==> config.mk <==
export PLATFORM = asap7
export DESIGN_NAME = acc_readout_sequencer
export DESIGN_NICKNAME = d
export VERILOG_FILES = /design/src/rtl/acc_readout_sequencer_pkg.sv /design/src/rtl/acc_readout_sequencer_snapshot_bank.sv /design/src/rtl/acc_readout_sequencer.sv
export SDC_FILE = /design/constraint.sdc
export NUM_CORES = 1
export LEC_CHECK = 0
export ABC_AREA = 1
export BUFFER_PORTS_ARGS = -buffer_cell BUFx2_ASAP7_75t_R
export CAP_MARGIN = 10
export CORE_MARGIN = 0.5
export CORE_UTILIZATION = 54
export CORNER = BC
export CTS_BUF_LIST = BUFx8_ASAP7_75t_R
export DETAILED_ROUTE_END_ITERATION = 16
export GPL_TIMING_DRIVEN = 0
export PLACE_DENSITY = 0.78
export SYNTH_ARGS = -nofsm -noshare
export SYNTH_HDL_FRONTEND = slang
export SYNTH_HIERARCHICAL = 1
export SYNTH_MINIMUM_KEEP_SIZE = 0
export SYNTH_SLANG_ARGS = --single-unit
==> constraint.sdc <==
# times in ps, capacitances in fF
create_clock -name clk -period 230 [get_ports clk]
set_input_delay 11.5 -clock clk [delete_from_list [all_inputs] [get_ports clk]]
set_output_delay 11.5 -clock clk [all_outputs]
set_load 1 [all_outputs]
==> src/rtl/acc_readout_sequencer_pkg.sv <==
// Shared definitions for the accumulator readout path: sequencer state encoding
// and the default accumulator width used across the datapath.
package acc_readout_sequencer_pkg;

  localparam int ACC_WIDTH_DEFAULT = 16;

  typedef enum logic [1:0] {
    ST_IDLE   = 2'd0,
    ST_STREAM = 2'd1,
    ST_DONE   = 2'd2
  } seq_state_t;

endpackage

==> src/rtl/acc_readout_sequencer_snapshot_bank.sv <==
// Snapshot of the accumulator bank: captures all values in one cycle so the live
// accumulators can restart while the captured copy is streamed out.
module acc_snapshot_bank
  import acc_readout_sequencer_pkg::*;
#(
  parameter int ACC_WIDTH = ACC_WIDTH_DEFAULT,
  parameter int NUM_ACC   = 8,
  parameter int IDX_W     = 3
) (
  input  logic                         clk,
  input  logic                         rst_n,
  input  logic                         capture,
  input  logic [NUM_ACC*ACC_WIDTH-1:0] acc_bus,
  input  logic [IDX_W-1:0]             rd_idx,
  output logic [ACC_WIDTH-1:0]         rd_data
);

  logic [ACC_WIDTH-1:0] snap_q [NUM_ACC];
  logic [ACC_WIDTH-1:0] snap_d [NUM_ACC];

  always_comb begin
    for (int i = 0; i < NUM_ACC; i++) begin
      snap_d[i] = snap_q[i];
      if (capture) begin
        snap_d[i] = acc_bus[i*ACC_WIDTH +: ACC_WIDTH];
      end
    end
  end

  always_ff @(posedge clk or negedge rst_n) begin
    if (!rst_n) begin
      for (int i = 0; i < NUM_ACC; i++) begin
        snap_q[i] <= '0;
      end
    end else begin
      for (int i = 0; i < NUM_ACC; i++) begin
        snap_q[i] <= snap_d[i];
      end
    end
  end

  // Indices past the bank (non power-of-two NUM_ACC) read as zero.
  always_comb begin
    rd_data = '0;
    if (int'(rd_idx) < NUM_ACC) begin
      rd_data = snap_q[rd_idx];
    end
  end

endmodule

==> src/rtl/acc_readout_sequencer.sv <==
// Accumulator readout sequencer: on start, snapshots the bank, pulses the
// accumulator clear, then streams the captured values one beat at a time.
//
// Handshake: a beat transfers on a rising edge where out_valid & out_ready are
// both high; while out_valid is high and out_ready is low, out_data, out_idx and
// out_valid hold stable and out_valid never drops before the transfer.
module acc_readout_sequencer
  import acc_readout_sequencer_pkg::*;
#(
  parameter int ACC_WIDTH = ACC_WIDTH_DEFAULT,
  parameter int NUM_ACC   = 8,
  parameter int IDX_W     = 3
) (
  input  logic                         clk,
  input  logic                         rst,
  input  logic                         start,
  input  logic [NUM_ACC*ACC_WIDTH-1:0] acc_bus,
  output logic                         acc_clr,
  output logic [ACC_WIDTH-1:0]         out_data,
  output logic [IDX_W-1:0]             out_idx,
  output logic                         out_valid,
  input  logic                         out_ready,
  output logic                         busy,
  output logic                         done,
  output seq_state_t                   dbg_state
);

  localparam logic [IDX_W-1:0] LAST_IDX = IDX_W'(NUM_ACC - 1);

  seq_state_t           state_q, state_d;
  logic [IDX_W-1:0]     idx_q, idx_d;
  logic [ACC_WIDTH-1:0] data_q, data_d;
  logic                 clr_q, clr_d;
  logic                 valid_q, valid_d;
  logic                 busy_q, busy_d;
  logic                 done_q, done_d;

  logic                 capture;
  logic [IDX_W-1:0]     next_idx;
  logic [ACC_WIDTH-1:0] next_data;

  assign next_idx = idx_q + IDX_W'(1);

  // The bank is read one entry ahead so out_data can be loaded as a register.
  acc_snapshot_bank #(
    .ACC_WIDTH (ACC_WIDTH),
    .NUM_ACC   (NUM_ACC),
    .IDX_W     (IDX_W)
  ) u_bank (
    .clk     (clk),
    .rst_n   (rst),
    .capture (capture),
    .acc_bus (acc_bus),
    .rd_idx  (next_idx),
    .rd_data (next_data)
  );

  always_comb begin
    state_d = state_q;
    idx_d   = idx_q;
    data_d  = data_q;
    clr_d   = 1'b0;
    valid_d = valid_q;
    busy_d  = busy_q;
    done_d  = 1'b0;
    capture = 1'b0;
    unique case (state_q)
      ST_IDLE: begin
        if (start) begin
          capture = 1'b1;
          idx_d   = '0;
          data_d  = acc_bus[ACC_WIDTH-1:0];
          clr_d   = 1'b1;
          busy_d  = 1'b1;
          valid_d = 1'b1;
          state_d = ST_STREAM;
        end
      end
      ST_STREAM: begin
        if (valid_q && out_ready) begin
          if (idx_q == LAST_IDX) begin
            valid_d = 1'b0;
            done_d  = 1'b1;
            state_d = ST_DONE;
          end else begin
            idx_d  = next_idx;
            data_d = next_data;
          end
        end
      end
      ST_DONE: begin
        busy_d  = 1'b0;
        state_d = ST_IDLE;
      end
      default: begin
        valid_d = 1'b0;
        busy_d  = 1'b0;
        state_d = ST_IDLE;
      end
    endcase
  end

  always_ff @(posedge clk or negedge rst) begin
    if (!rst) begin
      state_q <= ST_IDLE;
      idx_q   <= '0;
      data_q  <= '0;
      clr_q   <= 1'b0;
      valid_q <= 1'b0;
      busy_q  <= 1'b0;
      done_q  <= 1'b0;
    end else begin
      state_q <= state_d;
      idx_q   <= idx_d;
      data_q  <= data_d;
      clr_q   <= clr_d;
      valid_q <= valid_d;
      busy_q  <= busy_d;
      done_q  <= done_d;
    end
  end

  assign acc_clr   = clr_q;
  assign out_data  = data_q;
  assign out_idx   = idx_q;
  assign out_valid = valid_q;
  assign busy      = busy_q;
  assign done      = done_q;
  assign dbg_state = state_q;

endmodule

# Word-level counts from Yosys, hierarchy flattened
# Cells that the tools add are included.
# op_classes
n_addsub	1
mul	0
div	0
order_cmp	1
eq_ne	7
shift	0
n_mux	25
bitwise_logic	3
reduce_logical	7
# op_table
op	count
16-bit 2-to-1 mux	5
16-bit binary-select mux with 3-bit select	1
16-bit one-hot mux with 2 select lines	1
3-bit 2-to-1 mux	3
1-bit 2-to-1 mux	8
2-bit inequality test, second input constant	4
4-bit AND reduction	2
2-bit 2-to-1 mux	3
3-bit one-hot mux with 2 select lines	1
4-bit greater-or-equal comparator, second input constant	1
3-bit NOT with 4-bit output	1
2-bit one-hot mux with 2 select lines	1
3-bit by 1-bit adder with 3-bit output, second input constant	1
3-bit == test, second input constant	1
1-bit one-hot mux with 3 select lines	1
3-bit AND reduction	1
2-bit by 1-bit == test with 1-bit output, second input constant	1
2-bit == test, second input constant	1
2-bit logical NOT	1
1-bit NOT	2
1-bit one-hot mux with 2 select lines	1
2-bit AND reduction	1
2-bit nonzero test	1
1-bit logical AND	1
# word_totals
register_bits	153
latch_bits	0
ramBits	0
mem_bits_ro	0
inputBits	132
output_inout_bits	25
memories	0

# Logic depth before layout (Yosys ltp)
# Gate-level depths: netlist of the first run.
# logic_depth
word_depth	8
ltp_mapped	11

# Cells and area by module
# Netlist of the first run, hierarchy kept.
# by_module_without_submodules
module	instances	cells_each	area_each_um2	seq_area_each_um2
acc_snapshot_bank	1	760	104.320	48.522
acc_readout_sequencer	1	196	25.836	9.477

# Worst setup path after synthesis of the first run
# No wires, ideal clock.
# synth_path
kind	flip-flop to flip-flop
startpoint	register idx_q[0], in the netlist out_idx[0]
endpoint	register data_q[2], in the netlist out_data[2]
setup_ps	15.0
arrival_ps	222.8
path_slack_ps	-7.8
path_stages_with_launch	12
path_buffers	2
synth_period_minus_slack_ps	237.8
path_cell_list	DFFASRHQNx1 NOR2x1 XOR2x2 BUFx4f INVx2 BUFx4f OAI21x1 NAND2x2 INVx1 OAI21x1 NAND3x1 NAND2x1
# synth_between
elab_chain_cells	8
elab_cells_between_ends	11
# synth_rtl
item	line	text
start, declared	acc_readout_sequencer.sv:31	logic [IDX_W-1:0] idx_q, idx_d;
start signal, assigned	acc_readout_sequencer.sv:114	idx_q <= idx_d;
3-bit by 1-bit adder with 3-bit output	acc_readout_sequencer.sv:42	assign next_idx = idx_q + IDX_W'(1);
net next_idx[2]	acc_readout_sequencer.sv:39	logic [IDX_W-1:0] next_idx;
3-bit NOT with 4-bit output (implied by the code)	acc_readout_sequencer_snapshot_bank.sv:46	rd_data = snap_q[rd_idx];
16-bit binary-select mux with 3-bit select	acc_readout_sequencer_snapshot_bank.sv:46	
16-bit 2-to-1 mux (implied by the code) (2 in a row)	acc_readout_sequencer_snapshot_bank.sv:46	
net next_data[2]	acc_readout_sequencer.sv:40	logic [ACC_WIDTH-1:0] next_data;
16-bit 2-to-1 mux	acc_readout_sequencer.sv:81	if (idx_q == LAST_IDX) begin
16-bit 2-to-1 mux	acc_readout_sequencer.sv:80	if (valid_q && out_ready) begin
16-bit one-hot mux with 2 select lines	acc_readout_sequencer.sv:67	unique case (state_q)
end signal, assigned	acc_readout_sequencer.sv:115	data_q <= data_d;
end, declared	acc_readout_sequencer.sv:32	logic [ACC_WIDTH-1:0] data_q, data_d;
# The timed path passes the listed nets, and every way through them passes these cells. The select of a mux whose other input is x is not followed.
# A chain may end at the register's enable or synchronous reset.

# Worst setup path after layout of the first run
# layout_path
startpoint	register idx_q[0], in the netlist out_idx[0]
endpoint	register data_q[5], in the netlist out_data[5]
# The elaborated chain is that of the path after synthesis.

==> impl_metrics.yaml, run 1 <==
outcome:
  status: "finished, violations left"
  violations: "negative setup slack"
worst_setup_path:
  required_ps: 265
  ff2ff_path_depth: 11
  slowest_delay_ps: 53
  slowest_stage: "DFFASRHQNx1"
  r2r_end: "out_data[5]"
  rrSetupSlack_ps: -0.5
  cp_data_arrival_time_ps: 265
  worst_path_most_repeated_cell: "OAI21x1"
  setup.worst_path.start_class: "flip-flop"
  worstSetupEndpointType: "flip-flop"
  regToRegStartpoint: "out_idx[0]"
  path_class: "flip-flop to flip-flop"
  critPathMaxFanout: 9
  critical_path.cell_chain: "XOR2x2 -> INVx5 -> BUFx12f -> OAI21x1 -> NOR2x1 -> OAI21x1 -> NAND2x2 -> INVx2 -> OAI21x1 -> NAND3x1 -> NAND2x1"
die:
  coreArea_um2: 237.7
  num_rows: 57
  fp.dieW_um: 16.53
  die_area_um2: 273.1
  start_util_pct: 54.76
  die_h_um: 16.53
  boundaryPins: 157
cts:
  clock-sinks: 153
  cts_buffer_depth: 2
  cts_tree: "built"
  clock_latency_ps: 50
  htree_levels: 4
  root_buffer: "BUFx8"
  path_clk_slew_ps: 13
  numCtsBuffers: 17
cells_and_area:
  final_cell_mix: "BUFx2, NOR2x1, DFFASRHQNx1, TIEHIx1, AO21x1"
  multi_input_area_um2: 59.97
  design_area_um2: 186.3
  fin_util_pct: 78.40
  layout-drive-gt1-share_pct: 42.57
  n_antenna_cell: 0
  area_growth_pct: 43.16
  fillCellCount: 1140
  seqCellArea_um2: 58.00
  final_net_count: 1808
  final_common_cell: "BUFx2"
logic_synthesis:
  synth-seq-cells: 153
  ys_warn_count: 33
  ys_seq_area_share_pct: 44.56
  synthDistinctLibCells: 26
  netlist.area_leader.share_pct: 44.56
  synth_area_per_cell_um2: 0.1361
  yosys-top-cells-area: "DFFASRHQNx1, NOR2x1, OAI21x1"
  synth_area_leader_cell: "DFFASRHQNx1"
  syn_inst: 956
  synth.cell_area_um2: 130.2
global_route:
  grt-ovfl-total: 0
  grt_usage_pct: 14.45
  grt_pass1_vias: 9943
  grt_max_degree: 62
  grt_pass1_wl_um: 4915
timing:
  timing.slew.headroom_pct: 67.88
  worst_pin_slew_ps: 102.8
  slew_viol_final: 0
  fin_crit_ps: 230.5
  final-setup-viol-count: 1
  setup_slack_ps: -0.4758
  fmax_mhz: 4339
  finalCritPeriodShare_pct: 100.2
  finalClockSkew_ps: 4.324
  rsz0062_at_grt: "true"
  hold_violations: 0
place:
  place.port_buffers: 156
  gp_congestion: 0.5584
  dp_hpwl_um: 2094
  postPlaceCellArea_um2: 152.2
drt:
  wire_per_inst_um: 1.823
  drcViolationCount: 0
  routed_via_density: 6.195
  final_antenna_net_count: 0
  drtIter0Drc: 165
  wl_um: 3287
  first_pass_iters: 4
  vias: 11170
job:
  drv_cap: 0
worst_hold_path:
  hold_path_class: "input pin to flip-flop"
  hold_end: "u_bank/snap_q[111]"
  whs_path_depth: 4
  min_from: "acc_bus[31]"
power:
  ir_drop_uv: 16260
  powerDensity_nw_per_um2: 39450
  p_leak_nw: 94.74
worst max-delay path: cells and delay by family, from the launching register on:
family | cells | cell delay [ps]
DFF | 1 | 53
xor gates and xnor gates | 1 | 35
and+or+nand+nor | 4 | 47
buffers and inverters | 3 | 35
AOI/OAI and AO/OA | 3 | 36
routing by layer:
layer / routed length [um] / track usage [%] / vias to the layer above
M7: 0 / 0 / -
M1: - / - / 4256
M4: 388 / 2.832 / 102
M5: 55 / 2.230 / 0
M2: 1080 / 34.59 / 5980
M6: 0 / 0 / 0
M3: 1763 / 30.90 / 832
flip-flops by register name, indices dropped and copies added (netlist names):
signal         flops
dbg_state          2
u_bank/snap_q    128
acc_clr            1
out_valid          1
out_idx            3
busy               1
out_data          16
done               1
synth_stat cells:
library cell,count
NOR2x1,167
DFFASRHQNx1,153
AO21x1,129
INVx1,122
OAI21x1,100
NAND2x1,94
AND2x2,36
AOI21x1,32
BUFx2,26
BUFx3,18
NAND3x1,18
OR2x2,16
BUFx6f,12
NAND2x2,11
BUFx12f,3
BUFx4f,3
INVx2,3
INVx3,2
OA21x2,2
TIEHIx1,2
XOR2x2,2
INVx4,1
NAND3x2,1
NOR2x2,1
NOR3x1,1
NOR3x2,1
timing repair:
item                       in CTS  in global routing
setup endpoints to repair      16                 61
hold buffers                  284                 94
hold endpoints to repair      191                 71
pin swaps                       1                  8
resized for setup              11                 23
setup buffers                   4                  9
gates cloned                    0                  2
metrics by stage:
| step | TNS, ps | hold slack, ps | total power, W | std cells | setup slack [ps] |
|---|---|---|---|---|---|
| floorplan | 0 | -5.404 | 0.005270 | 1107 | 2.004 |
| global placement | -178.4 | 25.31 | 0.005747 | 1377 | -16.99 |
| detailed placement | -182.0 | 25.45 | 0.005779 | 1379 | -17.04 |
| CTS | 0 | -25.63 | 0.007010 | 1699 | 1.191 |
| global route | -11.22 | -0.3567 | 0.007590 | 1803 | -4.497 |
| finish | -0.4758 | 1.706 | 0.007351 | 1803 | -0.4758 |
final cells by class:
type                       count  share of cell area [%]
multi-input combinational    611                   32.18
sequential                   153                   31.13
timing repair buffer         550                   21.96
buffer                        61                   3.936
tie                          153                   3.592
inverter                     128                   3.153
tap                          114                   1.784
clock buffer                  18                   1.690
clock inverter                14                  0.5399
timing repair inverter         1                 0.03130
worst max-delay path by stage:
stage	startpoint	end	slack (ps)	cells after the start
floorplan	out_idx[0]	out_data[2]	2	11
global placement	out_idx[0]	out_data[6]	-17	11
detailed placement	out_idx[0]	out_data[6]	-17	11
CTS	out_idx[0]	out_data[5]	1	11
global route	out_idx[0]	out_data[5]	-4	11
finish	out_idx[0]	out_data[5]	-0.5	11
kinds of logic after synthesis:
logic type	Yosys count	synth area share [%]
other	2	0.06721
AOI/OAI and AO/OA	263	20.66
buffers and inverters	190	9.298
xor gates and xnor gates	2	0.2464
and+or+nand+nor	346	25.17
DFF	153	44.56
power breakdown:
group	total, W	internal, W	leakage (nW)	switching, W
Clock	0.000783	0.000381	3.41	0.000402
Sequential	0.00203	0.00167	17.5	0.000353
Combinational	0.00454	0.00214	73.8	0.00240
Power figures use the tool's default switching activity.
==> inputs of run 2 (changes only) <==
Settings changed: CORE_UTILIZATION 54 to 52, PLACE_DENSITY 0.78 to 0.76, SYNTH_HIERARCHICAL 1 to not set, SYNTH_MINIMUM_KEEP_SIZE 0 to not set.
==> run 2 against run 1 <==
  * Highest routed layer unchanged
  * Clock skew grew 1.8 ps
  * The flow now finishes without violations
  * Combinational power shrank 31%
  * Cell count down 17%
  * Power is 23% lower
  * Register-to-register slack gained 15 ps
==> impl_metrics.yaml, run 2 <==
worst_setup_path:
  cp_data_arrival_time_ps: 206
  critical_path.cell_chain: "BUFx3 -> INVx1 -> BUFx3 -> BUFx6f -> BUFx2"
  setup.worst_path.start_class: "flip-flop"
  r2r_end: "u_bank.snap_q[43]"
  worstSetupEndpointType: "output pin"
  cp_num_buf_inv: 5
  critPathMaxFanout: 10
  slowest_stage: "DFFASRHQNx1"
  ff2ff_path_depth: 8
  rrSetupSlack_ps: 15
  required_ps: 219
  slowest_delay_ps: 49
  cp.depth: 5
  regToRegStartpoint: "dbg_state[1]"
  cp_top_family: "buffers and inverters"
  worst_path_most_repeated_cell: "BUFx3"
  path_class: "flip-flop to output pin"
cells_and_area:
  top_register: "u_bank.snap_q"
  n_antenna_cell: 0
  final_common_cell: "BUFx2"
  layout-drive-gt1-share_pct: 41.76
  final_net_count: 1515
  largest_register_ffs: 112
  area_growth_pct: 44.95
  fin_cells: 1502
  final_cell_mix: "BUFx2, DFFASRHQNx1, TIEHIx1"
  design_area_um2: 155.6
job:
  drv_cap: 0
logic_synthesis:
  synthDistinctLibCells: 29
  synth_area_leader_cell: "DFFASRHQNx1"
  synth_flop_cell: "DFFASRHQNx1"
  syn_inst: 756
  ys_seq_area_share_pct: 48.39
  netlist.area_leader.share_pct: 48.39
  synth_common_cells: "DFFASRHQNx1, AO21x1, INVx1"
  ys_async_sr_fraction_pct: 100.0
  yosys-top-cells-area: "DFFASRHQNx1, AO21x1, AOI21x1"
  synth.cell_area_um2: 107.3
  yosys.cell_count.top_type: "DFFASRHQNx1"
  synth-seq-cells: 137
  synth_area_per_cell_um2: 0.1420
  ys_warn_count: 1
global_route:
  grt_usage_pct: 14.49
  grt_max_degree: 60
  grt_pass1_vias: 8878
  grt_pass1_wl_um: 4258
  grt-ovfl-total: 0
place:
  place_inst: 1155
  gp_congestion: 0.5587
  dp_hpwl_um: 1855
  postPlaceCellArea_um2: 128.3
  place.port_buffers: 155
die:
  coreArea_um2: 204.8
  num_rows: 53
  fp.dieW_um: 15.37
  die_h_um: 15.37
  start_util_pct: 52.41
  die_area_um2: 236.1
  boundaryPins: 157
cts:
  clock_latency_ps: 51
  cts_buffer_depth: 2
  postCtsSetupBuffers: 0
  numCtsBuffers: 17
  post_cts_resized: 0
  htree_levels: 4
  clock-sinks: 137
  path_clk_slew_ps: 13
  root_buffer: "BUFx8"
  cts_tree: "built"
outcome:
  status: "finished, final reports clean"
timing:
  hold_violations: 0
  worst_pin_slew_ps: 142.1
  final-setup-viol-count: 0
  holdWs_ps: 0.08946
  timing.slew.headroom_pct: 55.58
  fin_setup_tns_ps: 0
  fmax_mhz: 4590
  rsz0062_at_grt: "false"
  finalClockSkew_ps: 6.095
  fin_crit_ps: 217.9
  finalCritPeriodShare_pct: 94.72
  slew_viol_final: 0
worst_hold_path:
  hold_path_class: "input pin to flip-flop"
  whs_path_depth: 4
  hold_end: "u_bank.snap_q[59]"
  min_from: "acc_bus[75]"
drt:
  first_pass_iters: 4
  drcViolationCount: 0
  drtIter0Drc: 187
  routed_via_density: 6.410
  wire_per_inst_um: 1.839
  vias: 9628
  wl_um: 2762
  final_antenna_net_count: 0
power:
  p_leak_nw: 73.91
  finalPower_w: 0.005676
  powerDensity_nw_per_um2: 36490
  ir_drop_uv: 10970
## run 2: changes by cell type in the layout (fill, tap and decap cells not counted), sizes merged, moves of 21 or more
cell,before,now
NOR2,168,79
BUF,629,549
NAND2,105,39
AND3,0,59
OAI21,100,41
AND2,36,3
INV,143,114
AOI21,32,60
AOI22,0,21
## run 2: how the worst max path moves through the flow
stage	to	from
finish	out_idx[0]	out_idx[0]
detailed placement	out_data[11]	out_idx[1]
global route	out_idx[0]	out_idx[0]
CTS	out_idx[0]	out_idx[0]
floorplan	out_data[5]	out_idx[1]
global placement	out_data[11]	out_idx[1]
## run 2: kinds of logic (layout without fill, tap and decap cells)
logic type	Yosys count	count (layout)	synth area share [%]
other	1	137	0.04076
AOI/OAI and AO/OA	260	260	25.88
buffers and inverters	159	663	8.735
and+or+nand+nor	199	199	16.95
DFF	137	137	48.39
## run 2: final cells by class
cell class | count | area, um^2
Clock buffer | 19 | 3.324
Fill cell | 997 | 49.21
Sequential cell | 137 | 51.93
Multi-Input combinational cell | 459 | 45.97
Timing Repair Buffer | 472 | 34.92
Clock inverter | 13 | 0.9623
Tie cell | 137 | 5.992
Inverter | 101 | 4.491
Buffer | 58 | 4.884
Tap cell | 106 | 3.091
## run 2: worst min-delay path: stages
cell,delay [ps]
BUFx2,10
BUFx2,13
AND3x1,12
AO21x1,13
## run 2: repair_timing
item	in CTS	in global routing
setup endpoints to repair	0	0
hold endpoints to repair	168	40
hold buffers	239	76
## run 2: per-layer routing
metal	global-route usage (%)	vias to the layer above	wire length (um)
M6	0	0	0
M3	31.66	766	1484
M1	-	3619	-
M7	0	-	0
M4	2.967	111	313
M2	33.04	5132	908
M5	2.812	0	56
## run 2: stage by stage
stage	setup WS (ps)	utilization, %
floorplan	44.66	-
global placement	28.07	62.34
detailed placement	27.23	62.66
CTS	13.71	73.26
global route	5.537	75.97
finish	12.15	75.97
## run 2: power breakdown
| part | leakage, nW | switching [W] | internal [W] |
|---|---|---|---|
| logic | 54.6 | 0.00172 | 0.00140 |
| registers | 15.8 | 0.000258 | 0.00154 |
| clock network | 3.54 | 0.000364 | 0.000399 |
==> inputs of run 3 (changes only) <==
Settings changed: MAX_ROUTING_LAYER set to M5.
==> run 3 against run 2 <==
  * Sequential cell count unchanged
  * Global-route usage grew 4.4 points
  * Utilization hardly changed
  * Sequential power hardly changed
  * Hold slack gained 0.17 ps
  * Cell count about the same
  * Power about the same
  * Combinational power about the same
  * First-iteration DRC count increased by 1.6%
  * Wire length decreased by 0.14%
  * Critical path depth is the same
  * Critical path type unchanged
  * Largest power group unchanged
  * Highest routed layer unchanged
==> impl_metrics.yaml, run 3 (same netlist as run 2, synthesis figures left out) <==
outcome:
  status: "finished, final reports clean"
global_route:
  grt-ovfl-total: 0
  grt_max_degree: 60
  grt_usage_pct: 18.90
  grt_pass1_vias: 8850
  grt_pass1_wl_um: 4265
power:
  p_clk_share_pct: 13.4
  p_int_w: 0.003337
  powerDensity_nw_per_um2: 36460
  comb_power_share_pct: 54.9
  seqPwrFrac_pct: 31.7
  power.switching_w: 0.002338
  ir_drop_uv: 10960
  finalPower_w: 0.005675
  p_sw_share_pct: 41.20
  p_leak_nw: 73.96
cells_and_area:
  area_growth_pct: 45.02
  n_antenna_cell: 0
  fin_cells: 1503
  final_cell_mix: "BUFx2, DFFASRHQNx1, TIEHIx1"
  fillCellCount: 994
  final_net_count: 1516
  final_common_cell: "BUFx2"
  top_register: "u_bank.snap_q"
  layout-drive-gt1-share_pct: 41.80
  largest_register_ffs: 112
timing:
  hold_violations: 0
  slew_viol_final: 0
  rsz0062_at_grt: "false"
  fin_crit_ps: 216.4
  finalClockSkew_ps: 5.809
  fmax_mhz: 4621
  worst_pin_slew_ps: 138.0
  finalCritPeriodShare_pct: 94.10
  final-setup-viol-count: 0
  timing.slew.headroom_pct: 56.87
  fin_setup_tns_ps: 0
  holdWs_ps: 0.2552
place:
  place_inst: 1155
  dp_hpwl_um: 1855
  place.port_buffers: 155
  gp_congestion: 0.6135
cts:
  clock-sinks: 137
  clock_latency_ps: 51
  cts_buffer_depth: 2
  root_buffer: "BUFx8"
  htree_levels: 4
  cts_tree: "built"
  numCtsBuffers: 17
  path_clk_slew_ps: 12
worst_hold_path:
  hold_path_class: "input pin to flip-flop"
  whs_path_depth: 4
worst_setup_path:
  required_ps: 219
  worstSetupEndpointType: "output pin"
  ff2ff_path_depth: 8
  critPathMaxFanout: 10
  path_class: "flip-flop to output pin"
  cp_data_arrival_time_ps: 205
  setup.worst_path.start_class: "flip-flop"
die:
  coreArea_um2: 204.8
  die_h_um: 15.37
  fp.dieW_um: 15.37
  start_util_pct: 52.41
  num_rows: 53
  die_area_um2: 236.1
  boundaryPins: 157
drt:
  drtIter0Drc: 190
  drcViolationCount: 0
  wire_per_inst_um: 1.835
  final_antenna_net_count: 0
  wl_um: 2758
  routed_via_density: 6.374
  vias: 9580
  first_pass_iters: 4
job:
  drv_cap: 0
run 3: cell count changes in the layout (fill, tap and decap cells not counted):
cell,before,now
BUFx2,512,513
run 3: worst paths after layout:
| path | endpoint | from | slack, ps |
|---|---|---|---|
| min in group asynchronous | u_bank.snap_q[3] | rst | 8 |
| max in group asynchronous | u_bank.snap_q[29] | rst | 158 |
| worst min register to register | out_data[12] | out_data[12] | 46 |
| worst min-delay path | u_bank.snap_q[59] | acc_bus[75] | 0.3 |
| worst max-delay path | out_idx[0] | out_idx[0] | 14 |
| worst max register to register | u_bank.snap_q[18] | dbg_state[1] | 15 |
run 3: final cells by class:
type / instances / area (um^2) / share of cell area (%)
multi-input cells: 459 / 45.97 / 29.54
plain buffers: 58 / 4.884 / 3.138
flip-flops and latches: 137 / 51.93 / 33.37
clock buffers: 19 / 3.324 / 2.136
clock inverters: 13 / 0.9623 / 0.6183
inverters: 101 / 4.491 / 2.885
repair buffers: 473 / 34.99 / 22.48
tie cells: 137 / 5.992 / 3.850
well taps: 106 / 3.091 / 1.986
run 3: power groups by stage:
stage / logic, W / clock network (W) / registers (W)
final: 0.00311 / 0.000762 / 0.00180
after global routing: 0.00324 / 0.000791 / 0.00182
after CTS: 0.00304 / 0.000763 / 0.00179
after detailed placement: 0.00274 / 0 / 0.00181
after global placement: 0.00271 / 0 / 0.00181
after floorplan: 0.00231 / 0 / 0.00179
run 3: metrics by stage:
step	util (%)	setup slack [ps]	area, um^2
after floorplan	-	44.66	113.3
after global placement	62.34	27.99	127.7
after detailed placement	62.66	27.15	128.3
after CTS	73.26	13.58	150.0
after global routing	76.01	5.399	155.6
final	76.01	13.58	155.6
run 3: critical path, stage by stage, from the launching register on:
cell         delay, ps
DFFASRHQNx1         49
BUFx3               27
INVx1               16
BUFx3               23
BUFx6f              21
BUFx2               17
run 3: routing by layer:
layer,GRT usage (%),wire [um],up-vias
M4,2.899,291,114
M7,-,0,-
M1,-,-,3621
M6,-,0,0
M3,31.49,1468,706
M5,3.166,71,0
M2,33.16,927,5139
run 3: timing repair:
item                      4_1_cts  5_1_grt
hold endpoints to repair      168       41
gates resized for setup         0        0
setup buffers                   0        0
hold buffers                  239       77
